$ cat src/rtl/clock_set_ctrl.sv
// clock_set_ctrl: minute tick prescaler and two-button HH:MM edit FSM for the BCD time counter.
// Define AUTO_REPEAT_EN to auto-repeat increments while btn_inc is held in an edit state.
module clock_set_ctrl #(
  parameter int TICKS_PER_MIN = 60,
  parameter int EDIT_TIMEOUT  = 600,
  parameter int BLINK_DIV     = 8,
  parameter int REPEAT_DLY    = 16,
  parameter int REPEAT_RATE   = 4
) (
  input  logic       clk,
  input  logic       rst,
  input  logic       btn_mode,
  input  logic       btn_inc,
  input  logic [3:0] cur_hourst,
  input  logic [3:0] cur_hoursu,
  input  logic [3:0] cur_mint,
  input  logic [3:0] cur_minu,
  output logic       tick,
  output logic       load,
  output logic [3:0] set_hourst,
  output logic [3:0] set_hoursu,
  output logic [3:0] set_mint,
  output logic [3:0] set_minu,
  output logic [1:0] edit_field,
  output logic       blink
);
`ifdef AUTO_REPEAT_EN
  localparam bit REP_EN = 1'b1;
`else
  localparam bit REP_EN = 1'b0;
`endif
  localparam int PW = $clog2(TICKS_PER_MIN);
  localparam int IW = $clog2(EDIT_TIMEOUT + 1);
  localparam int BW = $clog2(BLINK_DIV + 1);
  localparam int RW = $clog2(REPEAT_DLY + 1);
  // Encoding makes edit_field equal the state outside COMMIT and lets mode advance by +1.
  typedef enum logic [1:0] {RUN = 2'b00, EDIT_HR = 2'b01, EDIT_MIN = 2'b10, COMMIT = 2'b11} state_t;
  state_t state_q, state_d;
  logic mode_q, inc_q;
  logic [15:0] sh_q, sh_d, set_q, set_d;
  logic [PW-1:0] cnt_q, cnt_d;
  logic [IW-1:0] idle_q, idle_d;
  logic [BW-1:0] bcnt_q, bcnt_d;
  logic [RW-1:0] rcnt_q, rcnt_d;
  logic tick_q, tick_d, load_q, load_d, blink_q, blink_d;
  logic [1:0] ef_q, ef_d;
  logic press_mode, press_inc, rep, bump, any_press, edit, edit_d, stay, wrap, bwrap, timeout;

  function automatic logic [7:0] inc_hr(input logic [7:0] h);
    return (h[7:4] > 4'd2 || (h[7:4] == 4'd2 && h[3:0] >= 4'd3)) ? 8'h00 :
           (h[3:0] >= 4'd9) ? {h[7:4] + 4'd1, 4'd0} : {h[7:4], h[3:0] + 4'd1};
  endfunction

  function automatic logic [7:0] inc_min(input logic [7:0] m);
    return (m[7:4] > 4'd5 || (m[7:4] == 4'd5 && m[3:0] >= 4'd9)) ? 8'h00 :
           (m[3:0] >= 4'd9) ? {m[7:4] + 4'd1, 4'd0} : {m[7:4], m[3:0] + 4'd1};
  endfunction

  always_comb begin
    press_mode = btn_mode & ~mode_q;
    press_inc  = btn_inc & ~inc_q;
    edit       = state_q == EDIT_HR || state_q == EDIT_MIN;
    rep        = REP_EN && edit && btn_inc && !press_inc && rcnt_q == RW'(REPEAT_DLY);
    bump       = (press_inc | rep) & ~press_mode;
    any_press  = press_mode | press_inc | rep;
    timeout    = edit && !any_press && idle_q == IW'(EDIT_TIMEOUT - 1);
    state_d    = (state_q == COMMIT || timeout) ? RUN :
                 press_mode ? state_t'(state_q + 2'd1) : state_q;
    stay       = state_d == state_q;
    edit_d     = state_d == EDIT_HR || state_d == EDIT_MIN;
    wrap       = cnt_q == PW'(TICKS_PER_MIN - 1);
    bwrap      = bcnt_q == BW'(BLINK_DIV - 1);
    sh_d       = (state_q == RUN && press_mode) ? {cur_hourst, cur_hoursu, cur_mint, cur_minu} :
                 (bump && state_q == EDIT_HR) ? {inc_hr(sh_q[15:8]), sh_q[7:0]} :
                 (bump && state_q == EDIT_MIN) ? {sh_q[15:8], inc_min(sh_q[7:0])} : sh_q;
    cnt_d      = (state_q == RUN && stay) ? (wrap ? '0 : cnt_q + 1'b1) : '0;
    tick_d     = state_q == RUN && stay && wrap;
    idle_d     = (edit && stay && !any_press) ? idle_q + 1'b1 : '0;
    bcnt_d     = (edit_d && stay && !bwrap) ? bcnt_q + 1'b1 : '0;
    blink_d    = !edit_d ? 1'b0 : !stay ? 1'b1 : bwrap ? ~blink_q : blink_q;
    // A repeat reloads the counter so the next one lands REPEAT_RATE cycles later.
    rcnt_d     = !(REP_EN && edit && stay && btn_inc) ? '0 :
                 press_inc ? RW'(1) :
                 rep ? RW'(REPEAT_DLY - REPEAT_RATE + 1) :
                 (rcnt_q != '0) ? rcnt_q + 1'b1 : '0;
    load_d     = state_d == COMMIT;
    set_d      = load_d ? sh_q : set_q;
    ef_d       = (state_d == COMMIT) ? 2'b00 : state_d;
  end

  always_ff @(posedge clk or posedge rst) begin
    if (rst) begin
      state_q <= RUN;
      mode_q  <= 1'b1;
      inc_q   <= 1'b1;
      sh_q    <= '0;
      set_q   <= '0;
      cnt_q   <= '0;
      idle_q  <= '0;
      bcnt_q  <= '0;
      rcnt_q  <= '0;
      tick_q  <= 1'b0;
      load_q  <= 1'b0;
      blink_q <= 1'b0;
      ef_q    <= 2'b00;
    end else begin
      state_q <= state_d;
      mode_q  <= btn_mode;
      inc_q   <= btn_inc;
      sh_q    <= sh_d;
      set_q   <= set_d;
      cnt_q   <= cnt_d;
      idle_q  <= idle_d;
      bcnt_q  <= bcnt_d;
      rcnt_q  <= rcnt_d;
      tick_q  <= tick_d;
      load_q  <= load_d;
      blink_q <= blink_d;
      ef_q    <= ef_d;
    end
  end

  assign tick       = tick_q;
  assign load       = load_q;
  assign blink      = blink_q;
  assign edit_field = ef_q;
  assign {set_hourst, set_hoursu, set_mint, set_minu} = set_q;
endmodule

$ cat config.mk
export PLATFORM = ihp-sg13g2
export DESIGN_NAME = clock_set_ctrl
export DESIGN_NICKNAME = d
export VERILOG_FILES = /design/src/rtl/clock_set_ctrl.sv
export SDC_FILE = /design/constraint.sdc
export NUM_CORES = 1
export LEC_CHECK = 0
export BUFFER_PORTS_ARGS = -buffer_cell sg13g2_buf_1
export CAP_MARGIN = 10
export CORE_MARGIN = 20
export CORE_UTILIZATION = 45
export CTS_CLUSTER_DIAMETER = 50
export CTS_CLUSTER_SIZE = 6
export DETAILED_ROUTE_END_ITERATION = 10
export PLACE_DENSITY = 0.65
export SYNTH_ARGS = -nofsm -noshare
export SYNTH_HDL_FRONTEND = slang
export SYNTH_SLANG_ARGS = --single-unit
$ cat constraint.sdc
create_clock -name clk -period 2.59 [get_ports clk]
set_input_delay 0.518 -clock clk [delete_from_list [all_inputs] [get_ports clk]]
set_output_delay 0.518 -clock clk [all_outputs]
set_load 0.01 [all_outputs]
## Word-level counts from Yosys, hierarchy flattened

Cells that the tools add are included.

| word-level totals | value |
|---|---|
| bits in registers | 61 |
| memory bits (read-only) | 0 |
| latch bits | 0 |
| output and inout port bits | 21 |
| logic and storage cells | 95 |
| bits in writable memories | 0 |
| memories | 0 |

| cells by class | value |
|---|---|
| bitwise gates (word level) | 8 |
| order comparisons | 5 |
| reductions and logical operators | 28 |
| shifts and indexed selects | 0 |
| multipliers | 0 |
| equality and inequality tests | 14 |
| add/sub/neg operators | 8 |
| div/mod/pow operators | 0 |
| muxes and demuxes | 17 |

Operators by type and width:

| operator | number |
|---|---|
| $mux W8 | 5 |
| $mux W16 | 2 |
| $add A4 B1 Y4 const B | 5 |
| $logic_and A1 B1 Y1 | 13 |
| $mux W6 | 2 |
| $add A10 B1 Y10 const B | 1 |
| $eq A10 B10 Y1 const B | 1 |
| $mux W10 | 1 |
| $eq A2 B2 Y1 const B | 4 |
| $eq A4 B3 Y1 const B | 2 |
| $ge A4 B4 Y1 const B | 2 |
| $add A6 B1 Y6 const B | 1 |
| $eq A6 B6 Y1 const B | 1 |
| $mux W2 | 3 |
| $reduce_bool A3 Y1 | 2 |
| $logic_or A1 B1 Y1 | 5 |
| $eq A2 B1 Y1 const B | 2 |
| $eq A4 B2 Y1 const B | 1 |
| $ge A4 B2 Y1 const B | 1 |
| $gt A4 B2 Y1 const B | 1 |
| $gt A4 B3 Y1 const B | 1 |
| $mux W4 | 1 |
| $not A1 Y1 | 4 |
| $reduce_and A2 Y1 | 2 |
| other kinds (11) | 17 |

## Depth between registers and ports, before layout

| depth | value |
|---|---|
| depth in word-level cells | 13 |
| mapped depth | 7 |
| depth with buffers taken out | 5 |

## Worst setup path after synthesis

Ideal clock, no wire load.

| timing | value |
|---|---|
| path type | input -> register |
| start point | input btn_mode |
| end point | register sh_q[10] |
| data arrival time | 1125 ps |
| stages | 7 |
| slack | 1337 ps |
| library setup time | 128 ps |
| cell sequence | and2_1 -> buf_4 -> and2_1 -> buf_4 -> o21ai_1 -> mux2_1 -> o21ai_1 |

| on the way | value |
|---|---|
| longest elaborated chain between the ends | 5 |

RTL lines:

| element | RTL line | source |
|---|---|---|
| start: declaration | 12 | `input logic btn_mode,` |
| $and A1 B1 Y1 (*) | 60 | `press_mode = btn_mode & ~mode_q;` |
| $not A1 Y1 | 64 | `bump = (press_inc \| rep) & ~press_mode;` |
| $and A1 B1 Y1 | 64 |  |
| $logic_and A1 B1 Y1 | 74 | `(bump && state_q == EDIT_HR) ? {inc_hr(sh_q[15:8]), sh_q[7:0]} :` |
| $reduce_bool A2 Y1 (no line) | -- |  |
| end signal: assignment | 96 | `sh_q <= '0;` |
| end signal: assignment | 110 | `sh_q <= sh_d;` |
| end: declaration | 40 | `logic [15:0] sh_q, sh_d, set_q, set_d;` |

Mark *: on every way between the ends. The rest lies on a longest branch, timed or not.
A chain may end at the register's enable or synchronous reset.

## Final worst setup path

| timing | value |
|---|---|
| start point | register state_q[1] |
| end point | register sh_q[6] |

| on the way | value |
|---|---|
| longest elaborated chain between the ends | 4 |

RTL lines:

| element | RTL line | source |
|---|---|---|
| start: declaration | 38 | `state_t state_q, state_d;` |
| start signal: assignment | 107 | `state_q <= state_d;` |
| $eq A2 B1 Y1 (tied with other cells) | 74 |  |
| $logic_and A1 B1 Y1, on equally long branches | 74, 73, 75 |  |
| $ne A2 B2 Y1 (no line) (tied with other cells) | -- |  |
| $reduce_and A3 Y1 (no line) | -- |  |

Parallel ways exist; a longest one is shown, timed or not.

==> insert_results.sql <==
INSERT INTO impl_metrics (metric_group, metric, value, unit) VALUES
('yosys', 'post_synth_inst_count', '271', ''),
('worst_setup_path', 'critical_path.cell_chain', 'nor2b_2 > nand4_1 > o21ai_1 > a21oi_1 > nand2b_1', ''),
('clocking', 'tritoncts.num_buffers', '17', ''),
('worst_setup_path', 'critical_path_buf_inv_count', '0', ''),
('worst_setup_path', 'critPathMaxFanout', '7', ''),
('clocking', 'cts.sinks', '61', ''),
('worst_setup_path', 'startpoint', 'state_q[1]$_DFF_PP0_', ''),
('status', 'result_of_the_run', 'complete, but fails checks', ''),
('timing', 'rsz0062_at_grt', 'false', ''),
('routing', 'num_vias', '2073', ''),
('clocking', 'root_buffer', 'sg13g2_buf_4', ''),
('min_path', 'worstHoldPathType', 'reg2reg', ''),
('timing', 'fmax', '738', 'MHz'),
('cells_and_area', 'layout.area.seq', '0.00299', 'mm²'),
('floorplan', 'die_height', '147', 'µm'),
('yosys', 'yosys.cell_types.count', '33', ''),
('yosys', 'yosys_warnings', '1', ''),
('yosys', 'post_synth_main_area_contributors', 'sg13g2_dfrbpq_1 (58%), sg13g2_mux2_1 (6.0%), sg13g2_nand2_1 (3.5%)', ''),
('timing', 'min_period_over_period', '52.3', '%'),
('cells_and_area', 'final.fill_count', '617', ''),
('worst_setup_path', 'cp_data_required_time', '2800', 'ps'),
('yosys', 'synth_ff_type', 'sg13g2_dfrbpq_1', ''),
('yosys', 'syn-num-nets', '291', ''),
('yosys', 'synth.cell_area', '0.00515', 'mm²'),
('clocking', 'path_clk_slew', '30', 'ps'),
('worst_setup_path', 'worst_r2r_path_depth', '5', ''),
('routing', 'ant_nets', '0', ''),
('grt', 'grt_first_pass_wirelength', '13200', 'µm'),
('timing', 'slew_viol_final', '0', ''),
('cells_and_area', 'finalNonFillerCells', '339', ''),
('floorplan', 'design.core.area', '0.0109', 'mm²'),
('worst_setup_path', 'cpMaxStageDelayCell', 'sg13g2_nand4_1', ''),
('worst_setup_path', 'cpPeakStageDelay', '350', 'ps'),
('power_and_ir_drop', 'power-per-cell-area', '533', 'mW/mm²'),
('floorplan', 'io_pins', '41', ''),
('yosys', 'yosysTopAreaCell', 'sg13g2_dfrbpq_1', ''),
('place', 'port_buffers', '40', ''),
('grt', 'grt_pass1_vias', '2217', ''),
('worst_setup_path', 'register_to_register_setup_slack', '1240', 'ps'),
('place', 'place.detailed.instances', '319', ''),
('timing', 'final-hold-violation-count', '0', ''),
('timing', 'finalClockSkew', '3.00', 'ps'),
('floorplan', 'floorplan.tapcells', '0', ''),
('worst_setup_path', 'r2r_end', 'sh_q[6]$_DFFE_PP0P_', ''),
('clocking', 'worstSkewPairLatency', '330', 'ps'),
('clocking', 'tritoncts_clock_tree', 'built', ''),
('place', 'gpl.final_weighted_congestion', '0.486', ''),
('status', 'violations', 'max-fanout violations', ''),
('power_and_ir_drop', 'total_leakage_power', '0.339', 'µW'),
('cells_and_area', 'antenna_cells_inserted', '0', ''),
('worst_setup_path', 'crit_path_start_kind', 'flip-flop', ''),
('routing', 'wl_per_cell', '24.2', 'µm'),
('timing', 'fin_crit', '1350', 'ps'),
('clocking', 'htree_num_levels', '4', ''),
('worst_setup_path', 'critPathTopFamily', 'simple AND/OR/NAND/NOR gates', ''),
('routing', 'remaining_drc_errors', '0', ''),
('cells_and_area', 'layout-drive-gt1-share', '7.67', '%'),
('yosys', 'postSynthRegisterBits', '61', ''),
('yosys', 'syn-mean-instance-area', '19.0', 'µm²'),
('floorplan', 'fp.dieArea', '0.0216', 'mm²'),
('place', 'place_hpwl', '6140', 'µm'),
('worst_setup_path', 'critical_path.reg2reg.startpoint', 'state_q[1]$_DFF_PP0_', ''),
('grt', 'grt.overflow.total', '0', ''),
('timing', 'tns', '0', 'ps'),
('grt', 'antenna_found_initial', '0', ''),
('floorplan', 'rows', '27', ''),
('timing', 'drv_fanout', '1', ''),
('routing', 'vias_per_cell', '6.12', ''),
('flow_run', 'max_cap_viol_count', '0', ''),
('timing', 'max_slew.worst_pin.slew', '361', 'ps'),
('yosys', 'synth_top_cell_area_share', '58.0', '%');
layer usage:
metal | global-route usage, % | routed length, µm
Metal4 | 0 | 39
Metal2 | 12.7 | 4260
Metal5 | 0 | 0
Metal3 | 9.68 | 3920
area by class of cell:
type	count	area share, %
multi-input cells	190	34.2
clock buffers	17	6.67
flip-flops and latches	61	50.8
inverters	14	1.30
repair buffers	54	6.73
clock inverters	3	0.278
logic make-up after synthesis:
family / after synthesis / share of synthesized area, %
mux: 17 / 5.99
compound gates: 55 / 10.5
xor+xnor: 13 / 3.66
buf+inv: 20 / 2.96
flops: 61 / 58.0
simple gates: 105 / 18.8
registers in the layout, indices dropped and copies added (netlist names), 2 cells and up:
register,cells
idle_q,10
sh_q,16
bcnt_q,4
edit_field,2
cnt_q,6
set_q,16
state_q,2
power breakdown:
part | internal, µW | switching [µW]
Combinational | 263 | 296
Clock | 468 | 258
Sequential | 1680 | 168
worst min-delay path by stage:
stage                   startpoint             endpoint  slack, ps  cells after the start
2_1_floorplan  idle_q[0]$_DFF_PP0_  idle_q[0]$_DFF_PP0_        260                      1
3_3_place_gp   bcnt_q[0]$_DFF_PP0_  bcnt_q[0]$_DFF_PP0_        280                      1
3_5_place_dp   bcnt_q[3]$_DFF_PP0_  bcnt_q[3]$_DFF_PP0_        290                      1
4_1_cts        bcnt_q[3]$_DFF_PP0_  bcnt_q[3]$_DFF_PP0_        300                      1
5_1_grt        bcnt_q[0]$_DFF_PP0_  bcnt_q[0]$_DFF_PP0_        320                      1
6_report       bcnt_q[3]$_DFF_PP0_  bcnt_q[3]$_DFF_PP0_        300                      1
stage by stage:
step / cell area (µm²) / utilization [%] / total power, µW / setup slack (ps)
after floorplan: 5150 / - / 2230 / 794
after global placement: 5470 / 50.3 / 2410 / 952
after detailed placement: 5470 / 50.3 / 2430 / 920
after CTS: 5880 / 54.0 / 3160 / 1240
after global routing: 5880 / 54.0 / 3290 / 1080
final: 5880 / 54.0 / 3130 / 1240
synthesized netlist by cell type (6+ instances only):
| cell type | n |
|---|---|
| sg13g2_inv_1 | 14 |
| sg13g2_nand4_1 | 6 |
| sg13g2_nand2b_1 | 9 |
| sg13g2_a22oi_1 | 15 |
| sg13g2_nand2_1 | 25 |
| sg13g2_nand3_1 | 9 |
| sg13g2_nor2_1 | 19 |
| sg13g2_xor2_1 | 6 |
| sg13g2_mux2_1 | 17 |
| sg13g2_o21ai_1 | 19 |
| sg13g2_a21oi_1 | 17 |
| sg13g2_dfrbpq_1 | 61 |
| sg13g2_and2_1 | 6 |
| sg13g2_xnor2_1 | 7 |
layout by cell type (no fill, tap or decap), drive strengths merged, types with 4 or more instances in the layout:
cell    netlist  layout
a21oi        17      17
a22oi        15      15
and2          6       6
buf           6      71
dfrbpq       61      61
inv          14      17
mux2         17      17
nand2        26      26
nand2b        9       9
nand3         9       9
nand4         6       6
nor2         21      21
nor2b         4       4
nor3          5       5
o21ai        19      19
or2           4       4
xnor2         7       7
xor2          6       6
Power figures use the tool's default switching activity.
